==> src/rtl/two_digit_seg7_display.sv <==
// Two-digit multiplexed 7-segment display fed by an 8-bit binary count.
// Optional macro LEADING_ZERO_BLANK_EN darkens the tens digit when it is a leading zero.
`timescale 1ns/1ps

module two_digit_seg7_display #(
  parameter int REFRESH_DIV = 100000
) (
  input  logic       clk,
  input  logic       reset,
  input  logic [7:0] value,
  output logic [7:0] an,
  output logic [6:0] seg,
  output logic       dp,
  output logic [3:0] bcd_tens,
  output logic [3:0] bcd_ones,
  output logic       ovf,
  output logic       conv_done
);

  localparam int CNT_W = $clog2(REFRESH_DIV);
  localparam logic [CNT_W-1:0] CNT_LAST = CNT_W'(REFRESH_DIV - 1);

  typedef enum logic [1:0] {
    S_IDLE,
    S_CONV,
    S_LOAD
  } state_t;

  state_t           state;
  logic [7:0]       shreg;
  logic [11:0]      bcd;
  logic [2:0]       bit_cnt;
  logic [CNT_W-1:0] scan_cnt;
  logic             sel;

  logic [7:0]       bcd_adj;
  logic             load_now;
  logic             hundreds_set;
  logic             ovf_next;
  logic [3:0]       tens_next;
  logic [3:0]       ones_next;
  logic             scan_wrap;
  logic             sel_next;
  logic [3:0]       digit_next;
  logic [7:0]       an_next;
  logic [6:0]       seg_next;

  function automatic logic [6:0] decode(input logic [3:0] d);
    case (d)
      4'd0:    decode = 7'b1000000;
      4'd1:    decode = 7'b1111001;
      4'd2:    decode = 7'b0100100;
      4'd3:    decode = 7'b0110000;
      4'd4:    decode = 7'b0011001;
      4'd5:    decode = 7'b0010010;
      4'd6:    decode = 7'b0000010;
      4'd7:    decode = 7'b1111000;
      4'd8:    decode = 7'b0000000;
      4'd9:    decode = 7'b0010000;
      default: decode = 7'h7F;
    endcase
  endfunction

  // Add-3 correction for tens/ones; hundreds never reaches 5 for an 8-bit input.
  genvar gi;
  generate
    for (gi = 0; gi < 2; gi++) begin : g_adj
      assign bcd_adj[4*gi +: 4] = (bcd[4*gi +: 4] >= 4'd5) ? bcd[4*gi +: 4] + 4'd3
                                                          : bcd[4*gi +: 4];
    end
  endgenerate

  assign load_now     = (state == S_LOAD);
  assign hundreds_set = (bcd[11:8] != 4'd0);
  assign ovf_next     = load_now ? hundreds_set : ovf;
  assign tens_next    = (load_now && !hundreds_set) ? bcd[7:4] : bcd_tens;
  assign ones_next    = (load_now && !hundreds_set) ? bcd[3:0] : bcd_ones;

  assign scan_wrap    = (scan_cnt == CNT_LAST);
  assign sel_next     = scan_wrap ? ~sel : sel;

  // Display is driven from next-state digit/select so a wrap coinciding with a load shows the new value.
  always_comb begin
    digit_next = sel_next ? tens_next : ones_next;
    an_next    = sel_next ? 8'b1111_1101 : 8'b1111_1110;
    seg_next   = ovf_next ? 7'b0111111 : decode(digit_next);
`ifdef LEADING_ZERO_BLANK_EN
    if (sel_next && !ovf_next && (tens_next == 4'd0)) begin
      an_next  = 8'hFF;
      seg_next = 7'h7F;
    end
`endif
  end

  assign dp = 1'b1;

  always_ff @(posedge clk or negedge reset) begin
    if (!reset) begin
      state     <= S_IDLE;
      shreg     <= '0;
      bcd       <= '0;
      bit_cnt   <= '0;
      bcd_tens  <= '0;
      bcd_ones  <= '0;
      ovf       <= 1'b0;
      conv_done <= 1'b0;
      scan_cnt  <= '0;
      sel       <= 1'b0;
      an        <= 8'hFF;
      seg       <= 7'h7F;
    end else begin
      conv_done <= 1'b0;
      case (state)
        S_IDLE: begin
          shreg   <= value;
          bcd     <= '0;
          bit_cnt <= '0;
          state   <= S_CONV;
        end
        S_CONV: begin
          bcd     <= {bcd[10:8], bcd_adj, shreg[7]};
          shreg   <= {shreg[6:0], 1'b0};
          bit_cnt <= bit_cnt + 3'd1;
          if (bit_cnt == 3'd7) begin
            state <= S_LOAD;
          end
        end
        S_LOAD: begin
          ovf       <= ovf_next;
          bcd_tens  <= tens_next;
          bcd_ones  <= ones_next;
          conv_done <= 1'b1;
          state     <= S_IDLE;
        end
        default: state <= S_IDLE;
      endcase

      scan_cnt <= scan_wrap ? '0 : scan_cnt + 1'b1;
      sel      <= sel_next;
      an       <= an_next;
      seg      <= seg_next;
    end
  end

endmodule
==> config.mk <==
export PLATFORM = asap7
export DESIGN_NAME = two_digit_seg7_display
export DESIGN_NICKNAME = d
export VERILOG_FILES = /design/src/rtl/two_digit_seg7_display.sv
export SDC_FILE = /design/constraint.sdc
export NUM_CORES = 1
export LEC_CHECK = 0
export ABC_AREA = 1
export BUFFER_PORTS_ARGS = -buffer_cell BUFx2_ASAP7_75t_R
export CAP_MARGIN = 15
export CORE_MARGIN = 1.5
export CORE_UTILIZATION = 54
export CORNER = BC
export CTS_BUF_LIST = BUFx8_ASAP7_75t_R BUFx16f_ASAP7_75t_R
export CTS_CLUSTER_SIZE = 14
export DETAILED_ROUTE_END_ITERATION = 12
export GPL_ROUTABILITY_DRIVEN = 0
export GPL_TIMING_DRIVEN = 0
export PLACE_DENSITY = 0.76
export SKIP_LAST_GASP = 1
export SLEW_MARGIN = 40
export SYNTH_ARGS = -nofsm -noshare
export SYNTH_HDL_FRONTEND = slang
export SYNTH_SLANG_ARGS = --single-unit
==> constraint.sdc <==
# times in ps, capacitances in fF
create_clock -name clk -period 242 [get_ports clk]
set_clock_uncertainty 10 [all_clocks]
set_input_delay 24.2 -clock clk [delete_from_list [all_inputs] [get_ports clk]]
set_output_delay 24.2 -clock clk [all_outputs]
set_load 10 [all_outputs]
Yosys cells after proc, flatten, opt, wreduce, memory -nomap -nowiden
Memory sizes are Yosys's and may differ from the RTL's.
Index checks and enable logic that the tools add are counted.
{ "op_classes": {"n_addsub": 4, "mul": 0, "div": 0, "magnitude_cmp": 2, "eq_ne": 5, "n_shift": 0, "muxes": 16, "bitwise_logic": 1, "reduce_logical": 5} }
{ "ops": {"columns": ["op", "n"], "rows": [
  ["case mux 12 bit (2 select lines)", 1],
  ["two-way mux 4 bit", 5],
  ["adder 17 x 1 -> 17 bit (second input constant)", 1],
  ["equality test 17 bit (second input constant)", 1],
  ["two-way mux 17 bit", 1],
  ["case mux 8 bit (2 select lines)", 1],
  ["adder 4 x 2 -> 4 bit (second input constant)", 2],
  [">= comparator 4 x 3 -> 1 bit (second input constant)", 2],
  ["two-way mux 7 bit", 1],
  ["case mux 3 bit (2 select lines)", 1],
  ["two-way mux 2 bit", 2],
  ["case mux 2 bit (2 select lines)", 1],
  ["nonzero test 4 bit", 1],
  ["adder 3 x 1 -> 3 bit (second input constant)", 1],
  ["equality test 3 bit (second input constant)", 1],
  ["two-way mux 1 bit", 3],
  ["equality test 2 x 1 -> 1 bit (second input constant)", 1],
  ["equality test 2 bit (second input constant)", 1],
  ["zero test 2 bit", 1],
  ["!= test 2 bit (second input constant)", 1],
  ["nonzero test 2 bit", 1],
  ["logical AND 1 bit", 1],
  ["zero test 1 bit", 1],
  ["NOT 1 bit", 1]
]} }
{ "totals": {"register_bits": 63, "latchBits": 0, "mem_bits_rw": 0, "mem_bits_ro": 112, "input_bits": 10, "n_memories": 1} }
{ "mem_list": {"columns": ["memory", "words", "width", "rd", "rd_clocked_by_memory_dff", "write_ports", "line", "text"], "rows": [
  ["(no name shown)", 16, 7, 1, 0, 0, "49", "case (d)"]
]} }

Logic depth before layout (Yosys ltp)
Gate-level depths: netlist of the first run.
An unclocked memory read counts as a cell.
{ "depth": {"ltp_word": 7, "mapped_depth": 12, "ltp_nobuf": 11} }

Worst setup path after synthesis of the first run
Ideal clock, no wire load.
{ "synth_timing": {"kind": "reg-to-reg", "start": "register scan_cnt[13]", "end": "register seg[4]", "setup_time_ps": 15.3, "t_arrival_ps": 219.1, "required_ps": 216.7, "path_slack_ps": -2.4, "stages_incl_launch_ff": 12, "path_buffers": 0, "synth_period_minus_slack_ps": 244.4, "path_cell_list": "DFFASRHQNx1 > INVx2 > NOR2x1 > NAND2x1 > NOR2x1 > NAND3x2 > NOR2x2 > OAI21x1 > NAND2x1 > NAND2x2 > AOI21x1 > NAND2x1"} }
{ "synth_via": {"elab_chain_cells": 5} }
{ "synth_rtl": {"columns": ["item", "line", "text"], "rows": [
  ["start, declared", "33", "logic [CNT_W-1:0] scan_cnt;"],
  ["start signal, assigned", "138", "scan_cnt <= scan_wrap ? '0 : scan_cnt + 1'b1;"],
  ["equality test 17 bit", "79", "assign scan_wrap = (scan_cnt == CNT_LAST);"],
  ["two-way mux 1 bit", "80", "assign sel_next = scan_wrap ? ~sel : sel;"],
  ["two-way mux 4 bit", "84", "digit_next = sel_next ? tens_next : ones_next;"],
  ["memory (16 x 7 bit)", null, null],
  ["two-way mux 7 bit", "86", "seg_next = ovf_next ? 7'b0111111 : decode(digit_next);"],
  ["net seg_next[4]", "46", "logic [6:0] seg_next;"],
  ["end signal, assigned", "141", "seg <= seg_next;"],
  ["end, declared", "12", "output logic [6:0] seg,"]
]} }
The timed path passes the listed nets, and every way through them passes these cells.
A chain may end at the register's enable or synchronous reset.

Worst setup path in the final report of the first run
{ "layout_timing": {"start": "register scan_cnt[10]", "end": "register seg[4]"} }
The elaborated chain is that of the path after synthesis.

==> results.md, run 1 <==
- CP most frequent cell: NAND2x2
- Leak Pwr: approximately 37 nW
- Synth area leader: DFFASRHQNx1
- Syn Area/Cell: 0.148 um^2
- Iter 0 DRT Violations: ~110
- CTS Buf Count: 9
- Number of global-route vias before repair: 3,171
- Total track usage: 6.65%
- Min Tclk post-route: ~240 ps
- Pre-antenna DRT Iters: 4
- FF+latch area: 23.5 um^2
- GRT overflow: 0
- Worst reg2reg path depth: 10
- Hold WC Path Type: input port to register
- Cell depth of the worst setup path: 10
- H-tree Lvls: 3
- Antenna-violating nets left: 0
- Post-synth ARST share: 100%
- DRC Markers: 0
- Filler instances: 441
- Fraction of layout instances using a drive strength above 1: 34.3%
- Nets: slightly above 500
- Final Hold Fails: 0
- Relative slew margins: around 77%
- Reg2reg end: seg[4]
- RSZ-0062 raised after global routing: yes
- Worst-skew pair later-pin latency: ~40 ps
- Syn Std Cell Area: roughly 51 um^2
- Die Y: between 10 and 15 um
- Ant. Diodes: 0
- DR vias/cell: approximately 5.8
- CP Buf/Inv Count: 1
- Crit path kind: register to register
- Multi-input gate area: 23.1 um^2
- Final Power: 1.49 mW
- Register-to-register setup slack: -1 ps
- Post-route design area: around 66 um^2
- Die area: 161 um^2
- Largest net degree at the start of global routing: 26
- WL per Instance: around 1.4 um
- Violated checks: setup timing
- Hold Startpoint: value[3]
- Max-slew violations: 0
- Core region area: approximately 91 um^2
- Setup crit start kind: register
- Dpl hpwl: 599 um
- Yosys warns: 1
- Site Rows: 35
- CTS clk-pin slew, worst paths: between 10 and 15 ps
- Critical-path cell list: INVx2 -> NAND2x2 -> NOR2x1 -> NAND3x1 -> OAI21x1 -> NAND3x1 -> NAND2x2 -> NAND2x2 -> AOI21x1 -> NAND2x1
- Post-synth top flop: DFFASRHQNx1
- Die width: around 13 um
- CP required: between 200 and 300 ps
- Maxcap violations: 0
- Post-Synthesis Cells: ~340
- Sequential-to-total area share from yosys stat: 46.4%
- Crit-path max FO: 6
- WHS Endpoint: shreg[3]
- Slew @ Worst Pin: about 73 ps
- Final Cycle Share: 100%
- Hold Path Depth: 3
- Launching point of the worst reg2reg path: scan_cnt[10]
- Synth top area cells: DFFASRHQNx1 46%, NAND2x1 6.7%, NOR2x1 5.3%
- Fmax: 4110 MHz
- Initial core utilization: ~55%
- Worst setup EP type: register
- Power density cells: 22,500 mW/mm^2
- Crit-path slowest cell: DFFASRHQNx1
- Critical path's largest stage delay: around 48 ps
- CTS Root Cell: BUFx8
- Setup-failing EPs final: 1
- Area fraction of the dominant cell type after synthesis: 46.4%
- Outcome: complete, but fails checks
- Setup TNS: -1.16 ps
- First-pass GRT wire length: about 1.4 mm
- Max rail drop VDD: around 9500 uV
- Fin worst setup slack: -1.16 ps
- CTS tree: built
- Synth cell types: 35
- Arrival time at the worst endpoint: 258 ps
- Final WL: 836 um
- Input/output buffers: 28
- Syn-to-layout area delta: 30.3%
- Sink Count: just over 60
- Kind of cell adding the most delay to the critical path: simple AND/OR/NAND/NOR gates
- Ports: 36
- Via Count: 3,337
- CTS max path bufs: 2
- Placed instance area: just under 60 um^2
- #FFs+latches synth: 62
-- cell usage in the layout (no fill, tap or decap), types with 12 or more instances in the layout --
cell         netlist  routed
AO21x1            17      17
BUFx2             10      49
BUFx3              0      40
BUFx8              0      12
DFFASRHQNx1       62      62
INVx1             55      55
NAND2x1           39      36
NOR2x1            31      28
OAI21x1           19      19
TIEHIx1            1      69
-- final cells by class --
class,count,area share [%]
plain buffers,15,2.34
clock buffers,12,3.18
clock inverters,4,0.375
inverters,65,4.64
multi-input cells,199,35.0
flip-flops and latches,62,35.6
well taps,70,3.09
tie cells,69,4.57
repair buffers,84,11.2
-- stage by stage --
stage	hold slack, ps	instances	util, %	worst slack, ps
5_1_grt	1.11	580	72.3	-9.15
2_1_floorplan	-11.6	410	-	-2.43
4_1_cts	1.45	567	70.6	-2.63
6_report	2.59	580	72.3	-1.16
3_5_place_dp	23.4	510	63.9	-20.1
3_3_place_gp	28.1	508	63.2	-18.0
-- kinds of logic after synthesis --
family | share of synthesized area [%]
buffers and inverters | 9.06
XOR/XNOR | 3.48
other | 0.0863
AND/OR/NAND/NOR | 24.9
flip-flops | 46.4
AO/OA/AOI/OAI | 16.1
-- synthesized netlist by cell type, drive strengths merged (4+ instances only) --
library cell / number
AO221: 7
BUF: 15
OAI21: 19
DFFASRHQN: 62
AO32: 4
AND2: 9
NAND3: 11
OA21: 4
AOI21: 6
AND3: 10
NAND2: 45
AO21: 17
INV: 65
OAI22: 7
XOR2: 10
NOR2: 37
-- power breakdown --
group,internal [mW],switching [mW],leakage (nW)
clock network,0.228,0.146,1.97
registers,0.387,0.0390,6.88
logic,0.234,0.453,28.1
-- how the worst max path moves through the flow --
stage                       from      to  slack [ps]
finish              scan_cnt[10]  seg[4]          -1
global placement    scan_cnt[13]  seg[4]         -18
floorplan           scan_cnt[13]  seg[4]          -2
CTS                 scan_cnt[15]  seg[4]          -3
global route         scan_cnt[7]  seg[4]          -9
detailed placement  scan_cnt[13]  seg[4]         -20
-- registers in the layout, indices dropped and copies added (netlist names) --
name,cells
scan_cnt,17
bcd_tens,4
conv_done,1
state,2
an,2
bcd,12
sel,1
shreg,8
seg,7
ovf,1
bit_cnt,3
bcd_ones,4
-- routing by layer --
| layer | GRT usage (%) | vias to the layer above | part of all wire [%] | routed length (um) |
|---|---|---|---|---|
| M1 | - | 1330 | - | - |
| M2 | 14.5 | 1841 | 38 | 318 |
| M3 | 13.5 | 136 | 51 | 429 |
| M4 | 2.32 | 30 | 7.9 | 66 |
| M5 | 2.16 | 0 | 2.5 | 21 |
| M6 | 0 | 0 | 0 | 0 |
| M7 | 0 | - | 0 | 0 |
-- tightest hold or removal path, stage by stage --
cell and delay, ps:
BUFx2 10, BUFx2 12, AO221x1 17
-- timing repair --
action                                 4_1_cts  5_1_grt
setup buffers                               30       13
setup endpoints to repair                    8        8
hold buffers                                11        0
pin swaps                                   10       16
endpoints found under the hold margin       22        0
gates resized for setup                      3        6
Power figures use the tool's default switching activity.
==> run 2, diff against run 1 <==
- PLACE_DENSITY: 0.76 -> 0.89
==> results.md, run 2 (synthesized netlist as in run 1, its figures left out) <==
- Setup-failing EPs final: 2
- Register-to-register setup slack: -1 ps
- CTS tree: built
- Outcome: complete, but fails checks
- Arrival time at the worst endpoint: 258 ps
- H-tree Lvls: 3
- Hold_ws: 3.69 ps
- Input/output buffers: 28
- Iter 0 DRT Violations: 90
- CTS clk-pin slew, worst paths: around 11 ps
- Die area: 161 um^2
- Wire length on M3: about 500 um
- Max FFs per register: 17
- CP required: around 260 ps
- Layout Utilization: between 70% and 80%
- Max rail drop VDD: 10,900 uV
- Hold WC Path Type: input port to register
- Setup crit start kind: register
- Via Count: roughly 3.4k
- CTS Buf Count: 9
- Pre-CTS WS: -17.3 ps
- CTS max path bufs: 2
- Maxcap violations: 0
- Placed instance area: around 58 um^2
- Largest regs: scan_cnt: 17 flops, bcd: 12 flops, shreg: 8 flops
- M4 WL: approximately 70 um
- Commonest non-fill, non-tap cell in the layout: TIEHIx1
- Core region area: about 90 um^2
- CTS Root Cell: BUFx8
- Filler instances: ~420
- Pre-antenna DRT Iters: 4
- Max-slew violations: 0
- Violated checks: setup timing
- Relative slew margins: between 70% and 80%
- DRC Markers: 0
- Leak Pwr: 35.8 nW
- Site Rows: 35
- Crit-path max FO: 6
- GRT overflow: 0
- DR vias/cell: about 5.9
- Sink Count: 62
- Die Y: 12.7 um
- Dpl hpwl: approximately 650 um
- WL M2: between 300 and 400 um
- WL per Instance: between 1.5 and 2 um
- Ant. Diodes: 0
- Antenna-violating nets left: 0
- Setup TNS: -2.17 ps
- Ports: 36
- Number of global-route vias before repair: roughly 3.4k
- Fin worst setup slack: -1.34 ps
- Total track usage: about 7%
- Final Cycle Share: 101%
- Worst-skew pair later-pin latency: roughly 40 ps
- Post-route design area: 64.9 um^2
- Fmax: between 4000 and 5000 MHz
- Min Tclk post-route: roughly 240 ps
- Most flop-heavy register: scan_cnt
- Final WL: approximately 910 um
- First-pass GRT wire length: approximately 1.5 mm
- Power density cells: around 22,000 mW/mm^2
- Slew @ Worst Pin: about 72 ps
- Final Hold Fails: 0
- Worst setup EP type: register
- Fraction of layout instances using a drive strength above 1: about a third
- Commonest cells after routing, fill and taps aside: 69 x TIEHIx1, 62 x DFFASRHQNx1, 56 x INVx1
- Initial core utilization: a little under three fifths
- Largest net degree at the start of global routing: 25
- Die width: between 10 and 15 um
- Nets: around 510
- Crit path kind: register to register
- RSZ-0062 raised after global routing: yes
- Syn-to-layout area delta: 28.1%
-- run 2: cell count changes in the layout (fill, tap and decap cells not counted), sizes merged --
cell  previous run  this run
BUF            111       102
INV             69        70
-- run 2: path summary, 6_finish.rpt --
| check | startpoint | to | depth (start not counted) |
|---|---|---|---|
| max in group asynchronous | reset | an[0] | 4 |
| min reg2reg | shreg[7] | bcd[0] | 1 |
| max | scan_cnt[6] | seg[4] | 9 |
| max reg2reg | scan_cnt[6] | seg[4] | 9 |
| min | value[3] | shreg[3] | 3 |
| min in group asynchronous | reset | bit_cnt[2] | 3 |
-- run 2: critical path, stage by stage (launching register included) --
cell	delay (ps)
DFFASRHQNx1	57
NAND2x1	19
NOR2x1	13
NAND3x1	18
OAI21x1	22
NAND3x1	24
NAND2x2	12
NAND2x2	13
AOI21x1	23
NAND2x1	14
-- run 2: layout make-up --
class | instances | area [um^2] | area share [%]
Tap cell | 70 | 2.04 | 3.14
Buffer | 15 | 1.55 | 2.38
Timing Repair Buffer | 76 | 6.56 | 10.1
Tie cell | 69 | 3.02 | 4.65
Multi-Input combinational cell | 199 | 23.0 | 35.4
Inverter | 65 | 3.05 | 4.69
Clock inverter | 5 | 0.292 | 0.449
Sequential cell | 62 | 23.5 | 36.2
Clock buffer | 11 | 1.92 | 2.96
-- run 2: what timing repair did --
item                       in CTS  in global routing
pin swaps                       8                 14
setup buffers                  25                  9
gates resized for setup         3                  4
hold endpoints to repair       27                  0
hold buffers                   12                  0
setup endpoints to repair       8                  8
-- run 2: metal layers --
layer,share of wire [%],vias to the layer above,global-route usage [%]
M6,0,0,0
M3,56,143,15.9
M2,35,1892,14.5
M1,-,1315,-
M4,7.4,26,2.10
M5,2.3,0,2.14
M7,0,-,0
-- run 2: report_power, final --
group | internal, mW | total, mW | switching [mW]
combinational | 0.218 | 0.673 | 0.454
sequential | 0.387 | 0.427 | 0.0399
clock | 0.211 | 0.357 | 0.146
total | 0.817 | 1.46 | 0.641
-- run 2: stage by stage --
step / instances / power (mW)
after floorplan: 410 / 0.972
after global placement: 508 / 1.06
after detailed placement: 510 / 1.08
after CTS: 563 / 1.45
after global routing: 572 / 1.50
final: 572 / 1.46
